[config.mk]
export PLATFORM = ihp-sg13g2
export DESIGN_NAME = pipe_stage_elastic
export DESIGN_NICKNAME = d
export VERILOG_FILES = /design/src/rtl/pipe_pkg.sv /design/src/rtl/pipe_slot.sv /design/src/rtl/pipe_stage_elastic.sv
export SDC_FILE = /design/constraint.sdc
export NUM_CORES = 1
export LEC_CHECK = 0
export ABC_AREA = 1
export BUFFER_PORTS_ARGS = -buffer_cell sg13g2_buf_2
export CAP_MARGIN = 10
export CORE_MARGIN = 17
export CORE_UTILIZATION = 50
export CTS_CLUSTER_SIZE = 4
export DETAILED_ROUTE_END_ITERATION = 12
export GPL_TIMING_DRIVEN = 0
export HOLD_SLACK_MARGIN = 0.03
export PLACE_DENSITY = 0.76
export RECOVER_POWER = 25
export SLEW_MARGIN = 15
export SYNTH_ARGS = -nofsm -noshare
export SYNTH_HDL_FRONTEND = slang
export SYNTH_SLANG_ARGS = --single-unit
[constraint.sdc]
create_clock -name CLK -period 1 [get_ports CLK]
set_input_delay 0 -clock CLK [delete_from_list [all_inputs] [get_ports CLK]]
set_output_delay 0 -clock CLK [all_outputs]
set_load 0.05 [all_outputs]
[src/rtl/pipe_pkg.sv]
// pipe_pkg: shared definitions for the elastic pipeline stage register.
//   - pipe_state_t : occupancy state of a stage (EMPTY / ONE / TWO)
//   - *_W          : payload widths of the standard inter-stage structs
//   - *_t          : packed stage structs that callers pack into the payload
package pipe_pkg;

    typedef enum logic [1:0] {
        PS_EMPTY = 2'd0,
        PS_ONE   = 2'd1,
        PS_TWO   = 2'd2
    } pipe_state_t;

    typedef struct packed {
        logic [31:0] pc;
        logic [31:0] instr;
    } if_id_t;

    typedef struct packed {
        logic [31:0] pc;
        logic [31:0] rs1_val;
        logic [31:0] rs2_val;
        logic [31:0] imm;
    } id_ex_t;

    typedef struct packed {
        logic [31:0] alu_res;
        logic [31:0] store_val;
        logic [4:0]  rd;
        logic        mem_rd;
        logic        mem_wr;
        logic        reg_wr;
    } ex_mem_t;

    typedef struct packed {
        logic [31:0] wb_val;
        logic [4:0]  rd;
        logic        reg_wr;
    } mem_wb_t;

    localparam int unsigned IF_ID_W  = $bits(if_id_t);
    localparam int unsigned ID_EX_W  = $bits(id_ex_t);
    localparam int unsigned EX_MEM_W = $bits(ex_mem_t);
    localparam int unsigned MEM_WB_W = $bits(mem_wb_t);

endpackage

[src/rtl/pipe_slot.sv]
// pipe_slot: one storage entry of the elastic stage (payload + valid bit).
// Ports:
//   CLK, nRST  clock (rising edge) and synchronous active-low reset
//   i_load     capture i_data and mark the entry valid
//   i_clear    invalidate the entry (wins over i_load)
//   i_zero     together with i_clear, also zero the stored payload
//   i_data     payload to capture
//   o_valid    entry holds a beat
//   o_data     stored payload
module pipe_slot #(
    parameter int unsigned W = 8
) (
    input  logic         CLK,
    input  logic         nRST,
    input  logic         i_load,
    input  logic         i_clear,
    input  logic         i_zero,
    input  logic [W-1:0] i_data,
    output logic         o_valid,
    output logic [W-1:0] o_data
);

    logic         r_valid;
    logic [W-1:0] r_data;

    // NOTE: state is updated with non-blocking assignments so every flop
    // samples pre-edge values regardless of process evaluation order.
    always_ff @(posedge CLK) begin
        if (!nRST) begin
            r_valid <= 1'b0;
            // NOTE: the payload is reset as well, so out_data reads 0 after
            // reset instead of whatever the flops powered up with.
            r_data  <= '0;
        end else if (i_clear) begin
            r_valid <= 1'b0;
            if (i_zero) r_data <= '0;
        end else if (i_load) begin
            r_valid <= 1'b1;
            r_data  <= i_data;
        end
    end

    assign o_valid = r_valid;
    assign o_data  = r_data;

endmodule

[src/rtl/pipe_stage_elastic.sv]
// pipe_stage_elastic: generic pipeline stage register with valid/ready
// handshake, synchronous flush and an optional skid entry.
// Parameters:
//   PAYLOAD_W   payload width in bits
//   SKID        1 = main + skid entries, in_ready from a register
//               0 = single entry, in_ready combinational
//   FLUSH_ZERO  1 = flush also zeroes the stored payloads
// Ports:
//   CLK, nRST            clock and synchronous active-low reset
//   flush                drop every held beat (and any beat presented now)
//   in_valid/in_ready    upstream handshake, in_data payload
//   out_valid/out_ready  downstream handshake, out_data payload
//   occupancy            entries held (0..2)
module pipe_stage_elastic
    import pipe_pkg::*;
#(
    parameter int unsigned PAYLOAD_W  = 128,
    parameter bit          SKID       = 1'b1,
    parameter bit          FLUSH_ZERO = 1'b0
) (
    input  logic                 CLK,
    input  logic                 nRST,
    input  logic                 flush,
    input  logic                 in_valid,
    output logic                 in_ready,
    input  logic [PAYLOAD_W-1:0] in_data,
    output logic                 out_valid,
    input  logic                 out_ready,
    output logic [PAYLOAD_W-1:0] out_data,
    output logic [1:0]           occupancy
);

    pipe_state_t          r_state;
    pipe_state_t          w_state_nxt;
    logic                 w_accept;
    logic                 w_consume;
    logic                 w_zero;
    logic                 w_main_load;
    logic                 w_main_clear;
    logic                 w_main_valid;
    logic [PAYLOAD_W-1:0] w_main_din;
    logic [PAYLOAD_W-1:0] w_main_data;
    logic                 w_skid_valid;
    logic [PAYLOAD_W-1:0] w_skid_data;

    // A beat presented together with flush is dropped, so it never counts
    // as accepted even when in_ready is high.
    assign w_accept  = in_valid & in_ready & ~flush;
    assign w_consume = w_main_valid & out_ready;
    assign w_zero    = flush & FLUSH_ZERO;

    always_ff @(posedge CLK) begin
        if (!nRST) r_state <= PS_EMPTY;
        else       r_state <= w_state_nxt;
    end

    // NOTE: every output of this block gets a default first, so no path
    // through the case leaves a signal unassigned and no latch is inferred.
    always_comb begin
        w_state_nxt  = r_state;
        w_main_load  = 1'b0;
        w_main_clear = 1'b0;
        if (flush) begin
            w_state_nxt  = PS_EMPTY;
            w_main_clear = 1'b1;
        end else begin
            case (r_state)
                PS_EMPTY: begin
                    if (w_accept) begin
                        w_state_nxt = PS_ONE;
                        w_main_load = 1'b1;
                    end
                end
                PS_ONE: begin
                    if (w_accept && w_consume) begin
                        w_main_load = 1'b1;
                    end else if (w_accept) begin
                        // Only reachable with SKID=1; the skid slot captures.
                        w_state_nxt = PS_TWO;
                    end else if (w_consume) begin
                        w_state_nxt  = PS_EMPTY;
                        w_main_clear = 1'b1;
                    end
                end
                PS_TWO: begin
                    if (w_consume) begin
                        w_state_nxt = PS_ONE;
                        w_main_load = 1'b1;
                    end
                end
                default: begin
                    w_state_nxt  = PS_EMPTY;
                    w_main_clear = 1'b1;
                end
            endcase
        end
    end

    // In TWO the main entry refills from the skid entry, otherwise from input.
    assign w_main_din = (r_state == PS_TWO) ? w_skid_data : in_data;

    pipe_slot #(.W(PAYLOAD_W)) u_main (
        .CLK     (CLK),
        .nRST    (nRST),
        .i_load  (w_main_load),
        .i_clear (w_main_clear),
        .i_zero  (w_zero),
        .i_data  (w_main_din),
        .o_valid (w_main_valid),
        .o_data  (w_main_data)
    );

    generate
        if (SKID) begin : g_skid
            logic w_skid_load;
            logic w_skid_clear;

            assign w_skid_load  = (r_state == PS_ONE) & w_accept & ~w_consume;
            assign w_skid_clear = flush | ((r_state == PS_TWO) & w_consume);

            pipe_slot #(.W(PAYLOAD_W)) u_skid (
                .CLK     (CLK),
                .nRST    (nRST),
                .i_load  (w_skid_load),
                .i_clear (w_skid_clear),
                .i_zero  (w_zero),
                .i_data  (in_data),
                .o_valid (w_skid_valid),
                .o_data  (w_skid_data)
            );

            // Straight from a flop: no ready path from out_ready to in_ready.
            assign in_ready = ~w_skid_valid;
        end else begin : g_no_skid
            assign w_skid_valid = 1'b0;
            assign w_skid_data  = '0;
            assign in_ready     = ~w_main_valid | out_ready;
        end
    endgenerate

    assign out_valid = w_main_valid;
    assign out_data  = w_main_data;
    assign occupancy = r_state;

endmodule

After elaboration in Yosys (flattened, before gate mapping)
Cells that the tools add are included.
Storage, ports and cells
  input port bits: 133
  word-level logic and storage cells: 53
  register bits: 260
Operators by class
  bitwise gates (word level): 13
  eq/ne operators: 6
  reduce and logical (&&, ||, !) cells: 9
  muxes and demuxes: 20
Operator list (count)
  128-bit 2-to-1 mux: 5
  2-bit 2-to-1 mux: 5
  2-bit OR reduction: 4
  1-bit 2-to-1 mux: 7
  1-bit AND: 6
  2-bit inequality test, second input constant: 3
  1-bit inverter: 6
  2-bit case mux with 3 select lines: 1
  2-bit AND reduction: 2
  4-bit AND reduction: 1
  3-bit inequality test, second input constant: 1
  1-bit case mux with 3 select lines: 1
  2-bit by 1-bit equality test with 1-bit output, second input constant: 1
  2-bit equality test, second input constant: 1
  2-bit logical NOT: 1
  1-bit case mux with 2 select lines: 1
  1-bit logical AND: 1
  1-bit bitwise OR: 1

Logic depth before layout (Yosys ltp)
Gate-level depths: netlist of the first run.
  depth in word-level cells: 9
  gate-level depth with buffers: 10
  mapped depth without buffers: 8

Modules after synthesis
Synthesis of the first run repeated with hierarchy kept, for this count alone.
Unflattened totals
  cells, all modules: 1330
  area, all modules: 25528.6 um^2
Modules (own cells, without submodules)
  pipe_slot: instances 2, cells an instance 577, area each 11274.7 um^2
  pipe_stage_elastic: instances 1, cells an instance 176, area each 2979.2 um^2

Worst setup path after synthesis of the first run
No wires, ideal clock.
  path type: reg2reg
  start point: register r_state[1], in the netlist occupancy[1]
  end point: register u_main.r_data[72], in the netlist u_main.o_data[72]
  period minus slack after synthesis: 1.186 ns
  path buffers: 3
  path slack: -0.186 ns
  required time: 0.879 ns
  arrival: 1.066 ns
  cell stages (with the launch flop): 11
  cells stage by stage: dfrbpq_1 -> inv_1 -> nor2_2 -> nand2_1 -> nand2_1 -> buf_2 -> nand2_2 -> buf_4 -> buf_4 -> nand2b_1 -> nor2b_1
Between the ends
  word-level cells in the longest chain between the ends: 6
  elaborated cells between the ends (all ways): 13
Ends and longest elaborated chain
  start, declared: line pipe_stage_elastic.sv:33  | pipe_state_t r_state;
  start signal, assigned: line pipe_stage_elastic.sv:54  | else r_state <= w_state_nxt;
  2-bit equality test / 2-bit logical NOT (equally long branches): line pipe_stage_elastic.sv:67, pipe_stage_elastic.sv:100
  2-bit OR reduction (no source line)
  1-bit case mux with 2 select lines: line pipe_stage_elastic.sv:67  | case (r_state)
  1-bit 2-to-1 mux: line pipe_stage_elastic.sv:63  | if (flush) begin
  1-bit inverter (no source line)
  2-bit AND reduction (no source line)
  end signal, assigned: line pipe_slot.sv:39  | r_data <= i_data;
  end, declared: line pipe_slot.sv:24  | logic [W-1:0] r_data;
Several ways; a longest one is shown, not always the timed one. The select of a mux whose other input is x is not followed.
A chain may end at the register's enable or synchronous reset.

Worst setup path after layout of the first run
  start point: register g_skid.u_skid.r_valid, in the netlist g_skid.u_skid.o_valid
  end point: register u_main.r_data[13], in the netlist u_main.o_data[13]
Between the ends
  word-level cells in the longest chain between the ends: 9
  elaborated cells between the ends (all ways): 14
Ends and longest elaborated chain
  start, declared: line pipe_slot.sv:23  | logic r_valid;
  start signal, assigned: line pipe_slot.sv:30  | r_valid <= 1'b0;
  start signal, assigned: line pipe_slot.sv:35  | r_valid <= 1'b0;
  start signal, assigned: line pipe_slot.sv:38  | r_valid <= 1'b1;
  1-bit inverter (*): line pipe_stage_elastic.sv:133  | assign in_ready = ~w_skid_valid;
  1-bit AND (*) (2 in a row): line pipe_stage_elastic.sv:48  | assign w_accept = in_valid & in_ready & ~flush;
  1-bit 2-to-1 mux / 1-bit logical AND (equally long branches): line pipe_stage_elastic.sv:77, pipe_stage_elastic.sv:75
  1-bit 2-to-1 mux: line pipe_stage_elastic.sv:75  | if (w_accept && w_consume) begin
  1-bit case mux with 2 select lines: line pipe_stage_elastic.sv:67
  1-bit 2-to-1 mux: line pipe_stage_elastic.sv:63
  1-bit inverter (no source line)
  2-bit AND reduction (no source line) (*)
Every way passes the cells marked *; elsewhere a longest branch is shown, timed or not.

==> results of run 1 <==
==> logic make-up (layout without fill, tap and decap cells) <==
group / Yosys count / count (layout)
other cells: 1 / 260
flops: 260 / 260
compound gates: 6 / 6
simple gates: 1298 / 1298
buf+inv: 137 / 820
==> power by group through the flow <==
stage          combinational (mW)  clock, mW  sequential, mW
2_1_floorplan                1.08          0            15.1
3_3_place_gp                 2.14          0            14.7
3_5_place_dp                 2.25          0            14.7
4_1_cts                      2.88       18.8            14.7
5_1_grt                      3.52       19.4            14.7
6_report                     3.34       18.9            14.7
==> stage by stage <==
stage	area, sq um	util [%]	hold WS [ns]
2_1_floorplan	27000	-	0.118
3_3_place_gp	29300	60.1	0.188
3_5_place_dp	30300	62.0	0.191
4_1_cts	40200	82.3	-0.139
5_1_grt	42400	86.9	-0.0258
6_report	42400	86.9	0.0481
==> cell type report <==
| class | count | area, sq um | share of cell area (%) |
|---|---|---|---|
| buffer | 125 | 2550 | 6.00 |
| clock buffer | 100 | 4400 | 10.4 |
| inverter | 9 | 65.3 | 0.154 |
| multi-input combinational | 1304 | 12200 | 28.7 |
| sequential | 260 | 12700 | 30.1 |
| tie | 260 | 1890 | 4.45 |
| timing repair buffer | 586 | 8570 | 20.2 |
==> worst max-delay path, delay by kind of cell, from the launching register on <==
family,cells,cell delay (ns)
buffers and inverters,5,0.46
DFF,1,0.18
and+or+nand+nor,6,0.50
==> state kept, by name (all words and copies together) (netlist names) <==
| signal | flops |
|---|---|
| occupancy | 2 |
| u_main.o_valid | 1 |
| g_skid.u_skid.o_data | 128 |
| u_main.o_data | 128 |
| g_skid.u_skid.o_valid | 1 |
==> how the worst max path moves through the flow <==
stage                                to  cells past startpoint  slack (ns)
3_5_place_dp   g_skid.u_skid.o_data[68]                      9       -0.80
6_report              u_main.o_data[13]                     11       -0.31
5_1_grt               u_main.o_data[13]                     11       -0.47
3_3_place_gp          u_main.o_data[69]                      9       -0.28
2_1_floorplan         u_main.o_data[72]                     10       -0.06
4_1_cts               u_main.o_data[66]                     11       -0.26
==> routing by layer <==
layer / routed length [um] / global-route usage (%) / vias to the layer above
Metal5: 25 / 0 / -
Metal2: 43100 / 37.1 / 7026
Metal4: 5520 / 0.967 / 6
Metal3: 29000 / 19.4 / 755
Metal1: - / - / 7185
==> placed cells by master, fill, tap and decap left out, types with 8 or more instances in the layout <==
cell             n
buf_1          129
buf_16         178
buf_2          291
buf_4           20
buf_8           59
dfrbpq_1       256
dlygate4sd3_1  134
nand2_1        128
nand2_2          8
nand2b_1       128
nand3_1        130
nor2_1         223
nor2_2         169
nor2b_1        336
nor2b_2         48
nor3_1          60
nor3_2          68
tiehi          260
==> timing repair <==
item,CTS,global route
resized for setup,493,243
setup buffers,30,39
endpoints found under the hold margin,260,1
cloned,0,0
setup endpoints to repair,256,259
hold buffers,133,1
pin swaps,73,30
==> flow_metrics.env, run 1 <==
export IMPL_status="finished, violations left"
export IMPL_violations="max-fanout violations, negative setup slack"
export IMPL_clock_root_buffer="buf_8"
export IMPL_cts_max_path_buffers=3
export IMPL_drtAntennaViolNets=0
export IMPL_p_seq_share_pct=39.8
export IMPL_worstMarginPinSlew_ns=0.346
export IMPL_hold_path_cell_count=7
export IMPL_hold_viol_final=0
export IMPL_synth_area_leaders="dfrbpq_1 (51%), nor2b_1 (14%), nor2_1 (11%)"
export IMPL_ir_drop_uv=15600
export IMPL_p_clk_share_pct=51.2
export IMPL_cp_required_ns=1.25
export IMPL_syn_area_sq_um=24900
export IMPL_crit_path_end_kind="flop"
export IMPL_hold_start="out_ready"
export IMPL_numCtsBuffers=82
export IMPL_switching_power_mw=6.74
export IMPL_swShare_pct=18.3
export IMPL_fin_crit_sh_pct=131
export IMPL_max_stage_delay_ns=0.18
export IMPL_fin_crit_ns=1.31
export IMPL_synth_distinct_cells=17
export IMPL_grt_usage_pct=13.9
export IMPL_cts_tree="built"
export IMPL_p_total_mw=36.9
export IMPL_initial_core_util_pct=51.0
export IMPL_synthMuxAreaShare_pct=0
export IMPL_core_area_sq_um=48800
export IMPL_synth_cells=1702
export IMPL_power_internal_mw=30.1
export IMPL_die_w_um=257
export IMPL_clk_pin_slew_ns=0.02
export IMPL_die_h_um=257
export IMPL_ys_flop_type="dfrbpq_1"
export IMPL_grt_max_degree=17
export IMPL_tns_ns=-56.77
export IMPL_drv_cap=0
export IMPL_crit_chain="nor2_2 > nand3_1 > buf_1 > nand2_2 > nand2_2 > buf_8 > buf_16 > buf_16 > buf_16 > nand2b_1 > nor2b_1"
export IMPL_dp_slack_ns=-0.798
export IMPL_layout_setup_ws_ns=-0.312
export IMPL_synth_compound_area_share_pct=0.219
export IMPL_holdPathEnd="g_skid.u_skid.o_valid"
export IMPL_slowest_stage="dfrbpq_2"
export IMPL_ys_seq_area_share_pct=51.1
export IMPL_n_antenna_cell=0
export IMPL_synth_most_common_cell="nor2_1"
export IMPL_firstDrtPassIters=5
export IMPL_clkSinkCount=260
export IMPL_synthTopCellsByCount="nor2_1 (388), nor2b_1 (384), dfrbpq_1 (260)"
export IMPL_first_global_vias=14600
export IMPL_clk_latency_ns=0.40
export IMPL_setup_viol=259
export IMPL_combPwrFrac_pct=9.0
export IMPL_cp_common_cell="buf_16"
export IMPL_rows=58
export IMPL_drt_wirelength_per_cell_um=29.4
export IMPL_hpwl_um=45700
export IMPL_synth_simple_gate_area_share_pct=43.5
export IMPL_critPathMaxFanout=8
export IMPL_place_gp_congestion=0.539
export IMPL_die_area_sq_um=66100
export IMPL_drc_errors=0
export IMPL_finalNetCount=2761
export IMPL_r2r_start="g_skid.u_skid.o_valid"
export IMPL_arrival_ns=1.56
export IMPL_crit_path_start_kind="flop"
export IMPL_r2r_cells=11
export IMPL_yosysTopAreaCellShare_pct=51.1
export IMPL_worstSetupPathType="reg2reg"
export IMPL_relSlewSlack_pct=86.2
export IMPL_fmax_mhz=762
export IMPL_rsz0062_at_grt="yes"
export IMPL_synth_seq_cells=260
export IMPL_vias_per_cell=5.66
export IMPL_synth_top_area_cell="dfrbpq_1"
export IMPL_drtIter0Drc=1193
export IMPL_avgSynthCellArea_sq_um=14.6
export IMPL_drive_gt1_share_pct=32.2
export IMPL_power_density_nw_per_um2=870
export IMPL_taps=0
export IMPL_io_buffers=263
export IMPL_grt_pass1_wl_um=107000
export IMPL_p_leak_nw=923
export IMPL_fanout_violations=1
export IMPL_hold_class="in2reg"
export IMPL_rrSetupSlack_ns=-0.31
export IMPL_routed_wl_um=77700
export IMPL_report_final_slew_viol_count=0
export IMPL_r2r_end="u_main.o_data[13]"
export IMPL_cts_htree_levels=4
export IMPL_route_vias_total=15000
export IMPL_dp_cells=2350
export IMPL_fillers=1440
export IMPL_synthXorXnorAreaFrac_pct=0
export IMPL_grt_overflow_total=0
export IMPL_antenna_found_initial=0
export IMPL_area_delta_synth_final_pct=70.3
export IMPL_ys_warn_count=1
export IMPL_finalClockSkew_ns=0.0215
export IMPL_crit_start="g_skid.u_skid.o_valid"
export IMPL_final_cells=2644
export IMPL_synth_comb_area_leader="simple AND/OR/NAND/NOR gates"
export IMPL_ios=265
Note: power is estimated with default switching activity, not from simulation.
==> run 2: changes to the inputs <==
--- a/constraint.sdc
+++ b/constraint.sdc
@@ -3,2 +3,2 @@
 set_output_delay 0 -clock CLK [all_outputs]
-set_load 0.05 [all_outputs]
+set_load 0.02 [all_outputs]
==> flow_metrics.env, run 2 (synthesis results as in run 1) <==
export IMPL_finalNetCount=2760
export IMPL_initial_core_util_pct=51.0
export IMPL_drtAntennaViolNets=0
export IMPL_relSlewSlack_pct=85.3
export IMPL_final_util_pct=88.3
export IMPL_routed_wl_um=84200
export IMPL_switching_power_mw=6.61
export IMPL_layout_setup_ws_ns=-0.339
export IMPL_hold_path_cell_count=7
export IMPL_p_total_mw=36.9
export IMPL_final_area_sq_um=43100
export IMPL_r2r_start="u_main.o_valid"
export IMPL_grt_overflow_total=0
export IMPL_p_clk_share_pct=51.5
export IMPL_worstMarginPinSlew_ns=0.368
export IMPL_critPathMaxFanout=8
export IMPL_clock_root_buffer="buf_8"
export IMPL_crit_path_end_kind="flop"
export IMPL_place_gp_congestion=0.535
export IMPL_p_seq_share_pct=39.8
export IMPL_violations="max-fanout violations, negative setup slack"
export IMPL_first_global_vias=14900
export IMPL_drt_wirelength_per_cell_um=31.8
export IMPL_ir_drop_uv=16000
export IMPL_cts_max_path_buffers=3
export IMPL_vias_per_cell=5.88
export IMPL_swShare_pct=17.9
export IMPL_die_h_um=257
export IMPL_hold_class="in2reg"
export IMPL_grt_usage_pct=14.9
export IMPL_clk_latency_ns=0.40
export IMPL_hold_viol_final=0
export IMPL_rsz0062_at_grt="yes"
export IMPL_report_final_slew_viol_count=0
export IMPL_rrSetupSlack_ns=-0.34
export IMPL_n_antenna_cell=0
export IMPL_final_common_cell="nor2b_1"
export IMPL_antenna_found_initial=0
export IMPL_die_area_sq_um=66100
export IMPL_drive_gt1_share_pct=34.2
export IMPL_arrival_ns=1.61
export IMPL_power_internal_mw=30.2
export IMPL_grt_pass1_wl_um=113000
export IMPL_firstDrtPassIters=5
export IMPL_holdPathEnd="u_main.o_valid"
export IMPL_cts_htree_levels=4
export IMPL_placed_cell_area_sq_um=30100
export IMPL_drv_cap=0
export IMPL_rows=58
export IMPL_combPwrFrac_pct=8.7
export IMPL_clk_pin_slew_ns=0.02
export IMPL_taps=0
export IMPL_ios=265
export IMPL_finalClockSkew_ns=0.00823
export IMPL_cp_required_ns=1.27
export IMPL_grt_max_degree=17
export IMPL_status="finished, violations left"
export IMPL_hold_start="out_ready"
export IMPL_drc_errors=0
export IMPL_hpwl_um=47000
export IMPL_cts_tree="built"
export IMPL_numCtsBuffers=82
export IMPL_crit_path_start_kind="flop"
export IMPL_r2r_cells=12
export IMPL_clkSinkCount=260
export IMPL_p_leak_nw=921
export IMPL_fanout_violations=1
export IMPL_fin_crit_sh_pct=134
export IMPL_die_w_um=257
export IMPL_drtIter0Drc=1417
export IMPL_worstSetupPathType="reg2reg"
export IMPL_setup_viol=258
export IMPL_final_cell_mix="nor2b_1 (316), buf_2 (273), tiehi (260), dfrbpq_1 (256), nor2_1 (199)"
export IMPL_area_delta_synth_final_pct=73.1
export IMPL_power_density_nw_per_um2=855
export IMPL_r2r_end="u_main.o_data[79]"
export IMPL_fin_crit_ns=1.34
export IMPL_route_vias_total=15600
export IMPL_fmax_mhz=747
export IMPL_io_buffers=263
export IMPL_core_area_sq_um=48800
run 2: worst max path at each step:
stage,startpoint,to,slack (ns),depth (start not counted)
6_report,u_main.o_valid,u_main.o_data[79],-0.34,12
5_1_grt,occupancy[1],u_main.o_data[31],-0.43,12
4_1_cts,occupancy[1],u_main.o_data[58],-0.26,11
3_5_place_dp,u_main.o_valid,g_skid.u_skid.o_data[59],-0.82,11
3_3_place_gp,occupancy[1],u_main.o_data[69],-0.32,9
2_1_floorplan,u_main.o_valid,g_skid.u_skid.o_data[100],-0.02,9
run 2: critical path, cell delays in order (launching register included):
cell and delay [ns]:
dfrbpq_2 0.19, nand2_2 0.09, inv_4 0.05, nor2_2 0.06
nor2_2 0.13, nand2_2 0.11, buf_4 0.10, buf_8 0.08
buf_16 0.07, buf_16 0.07, buf_16 0.07, nand2b_1 0.07
nor2b_2 0.12
run 2: final cells by class:
| class | count | area (sq um) |
|---|---|---|
| buffer | 114 | 2460 |
| clock buffer | 103 | 4420 |
| fill | 1306 | 5710 |
| inverter | 9 | 65.3 |
| multi-input combinational | 1304 | 12400 |
| sequential | 260 | 12700 |
| tie | 260 | 1890 |
| timing repair buffer | 596 | 9170 |
run 2: metrics by stage:
| step | setup TNS (ns) | hold slack (ns) | cells | worst slack [ns] |
|---|---|---|---|---|
| final | -64.47 | 0.0366 | 2646 | -0.339 |
| after global routing | -79.87 | 0.0140 | 2646 | -0.426 |
| after floorplan | -0.924 | 0.118 | 1961 | -0.0166 |
| after CTS | -51.93 | -0.0616 | 2626 | -0.259 |
| after detailed placement | -162.00 | 0.193 | 2350 | -0.815 |
| after global placement | -57.06 | 0.189 | 2224 | -0.315 |
run 2: layer usage:
layer	up-vias	GRT usage, %	wire length, um
Metal3	976	20.7	31500
Metal5	-	0	140
Metal1	7187	-	-
Metal4	14	1.24	7700
Metal2	7375	39.7	44900
run 2: power groups by stage:
| stage | clock [mW] | sequential, mW | combinational (mW) |
|---|---|---|---|
| final | 19.0 | 14.7 | 3.19 |
| after global routing | 19.5 | 14.7 | 3.38 |
| after CTS | 18.8 | 14.7 | 2.77 |
| after detailed placement | 0 | 14.7 | 1.97 |
| after global placement | 0 | 14.7 | 1.85 |
| after floorplan | 0 | 14.9 | 1.07 |
run 2: what timing repair did:
item,4_1_cts,5_1_grt
hold buffers,134,1
setup buffers,47,32
endpoints found under the hold margin,260,3
pin swaps,90,70
endpoints found under the setup margin,258,259
gates resized for setup,609,239
==> run 3: changes to the inputs <==
CAP_MARGIN = 20   (was 10)
CORE_UTILIZATION = 30   (was 50)
PLACE_DENSITY = 0.49   (was 0.76)
SLEW_MARGIN = default   (was 15)
==> flow_metrics.env, run 3 (synthesis results as in run 1) <==
export IMPL_cp_common_cell="buf_16"
export IMPL_hold_class="in2reg"
export IMPL_ff_latch_area_sq_um=12700
export IMPL_drt_wirelength_per_cell_um=27.1
export IMPL_metal4_length_um=1490
export IMPL_r2r_end="u_main.o_data[100]"
export IMPL_power_density_nw_per_um2=831
export IMPL_die_area_sq_um=104000
export IMPL_initial_core_util_pct=30.6
export IMPL_cts_tree="built"
export IMPL_multi_input_area_sq_um=12300
export IMPL_rrSetupSlack_ns=-0.27
export IMPL_slowest_stage="dfrbpq_2"
export IMPL_rsz0062_at_grt="yes"
export IMPL_die_h_um=322
export IMPL_finalNetCount=2779
export IMPL_relSlewSlack_pct=84.5
export IMPL_antenna_found_initial=0
export IMPL_fillers=4458
export IMPL_taps=0
export IMPL_fin_crit_ns=1.27
export IMPL_r2r_start="g_skid.u_skid.o_valid"
export IMPL_drc_errors=0
export IMPL_clk_latency_ns=0.32
export IMPL_wl_metal3_um=30900
export IMPL_grt_overflow_total=0
export IMPL_crit_chain="nor2_2 > nand3_1 > nand2_2 > buf_8 > nand2_2 > buf_2 > buf_8 > buf_16 > buf_16 > buf_16 > nand2b_1 > nor2b_1"
export IMPL_hold_viol_final=0
export IMPL_grt_usage_pct=8.87
export IMPL_numCtsBuffers=82
export IMPL_vias_per_cell=4.99
export IMPL_drive_gt1_share_pct=33.5
export IMPL_io_buffers=263
export IMPL_crit_buf_inv=6
export IMPL_p_leak_nw=2800
export IMPL_r2r_cells=12
export IMPL_holdPathEnd="g_skid.u_skid.o_valid"
export IMPL_clock_root_buffer="buf_16"
export IMPL_area_delta_synth_final_pct=77.5
export IMPL_dp_cells=2350
export IMPL_core_area_sq_um=81500
export IMPL_hpwl_um=52300
export IMPL_routed_wl_um=72300
export IMPL_first_global_vias=14100
export IMPL_final_cells=2665
export IMPL_drtIter0Drc=498
export IMPL_ir_drop_uv=28900
export IMPL_firstDrtPassIters=4
export IMPL_p_total_mw=36.7
export IMPL_metal2_length_um=39900
export IMPL_clkSinkCount=260
export IMPL_status="finished, violations left"
export IMPL_hold_start="out_ready"
export IMPL_worstSetupPathType="reg2reg"
export IMPL_layout_setup_ws_ns=-0.267
export IMPL_critPathMaxFanout=7
export IMPL_crit_path_end_kind="flop"
export IMPL_rows=75
export IMPL_report_final_slew_viol_count=0
export IMPL_ios=265
export IMPL_place_gp_congestion=0.509
export IMPL_die_w_um=322
export IMPL_final_cell_mix="nor2b_1 (358), buf_2 (261), tiehi (260), dfrbpq_1 (256), buf_16 (210)"
export IMPL_drtAntennaViolNets=0
export IMPL_whs_ns=0.0826
export IMPL_fin_crit_sh_pct=127
export IMPL_arrival_ns=1.46
export IMPL_fmax_mhz=789
export IMPL_worstMarginPinSlew_ns=0.389
export IMPL_crit_path_start_kind="flop"
export IMPL_drv_cap=0
export IMPL_max_stage_delay_ns=0.18
export IMPL_clk_pin_slew_ns=0.02
export IMPL_hold_path_cell_count=7
export IMPL_setup_viol=259
export IMPL_grt_max_degree=17
export IMPL_grt_pass1_wl_um=105000
export IMPL_cp_top_family="simple AND/OR/NAND/NOR gates"
export IMPL_cts_max_path_buffers=3
export IMPL_cts_htree_levels=4
export IMPL_dp_slack_ns=-0.893
export IMPL_tns_ns=-48.74
export IMPL_route_vias_total=13300
export IMPL_n_antenna_cell=0
export IMPL_final_common_cell="nor2b_1"
export IMPL_cp_required_ns=1.19
export IMPL_finalClockSkew_ns=0.00649
export IMPL_fanout_violations=1
export IMPL_violations="max-fanout violations, negative setup slack"
==> run 3: changes by cell type in the layout (fill, tap and decap cells not counted), moves of 6 or more <==
| cell | previous run | this run |
|---|---|---|
| nor2_2 | 193 | 199 |
| buf_2 | 273 | 261 |
| nor3_2 | 68 | 82 |
| nor3_1 | 60 | 46 |
| nor2b_2 | 68 | 26 |
| nor2b_1 | 316 | 358 |
| nor2_1 | 199 | 193 |
| buf_16 | 184 | 210 |
==> run 3: timing repair <==
action	CTS	global route
gates resized for setup	660	213
pin swaps	99	65
endpoints found under the setup margin	257	260
hold buffers	133	1
endpoints found under the hold margin	196	1
setup buffers	55	36
==> run 3: layout make-up <==
class	instances	area share, %
Buffer	120	6.36
Inverter	9	0.164
Multi-Input combinational cell	1304	27.9
Sequential cell	260	28.8
Clock buffer	103	10.1
Tie cell	260	4.27
Timing Repair Buffer	609	22.4
==> run 3: worst max path at each step <==
stage,cells past startpoint,start,end
after floorplan,9,u_main.o_valid,g_skid.u_skid.o_data[100]
after global placement,9,occupancy[1],u_main.o_data[68]
after detailed placement,11,u_main.o_valid,g_skid.u_skid.o_data[103]
after CTS,12,occupancy[1],u_main.o_data[50]
after global routing,12,g_skid.u_skid.o_valid,u_main.o_data[54]
final,12,g_skid.u_skid.o_valid,u_main.o_data[100]
==> run 3: report_power, final <==
group          switching [mW]  internal (mW)
combinational            1.35           1.77
sequential              0.109           14.5
clock                    4.89           14.1
total                    6.35           30.4
==> run 3: worst min-delay path, delay by kind of cell <==
kind	cells	cell delay, ns
buf+inv	3	0.17
simple gates	3	0.17
compound gates	1	0.03
==> run 3: per-layer routing <==
metal | share of wire, % | track usage, % | vias to the layer above
Metal1 | - | - | 7231
Metal2 | 55 | 22.1 | 5908
Metal3 | 43 | 14.0 | 170
Metal4 | 2.1 | 0.123 | 0
Metal5 | 0 | 0 | -
==> run 3: through the flow <==
step                      area [sq um]  util [%]
after global placement           29200      35.8
after global routing             44200      54.2
after detailed placement         30100      36.9
after CTS                        42200      51.8
after floorplan                  26800         -
final                            44200      54.2
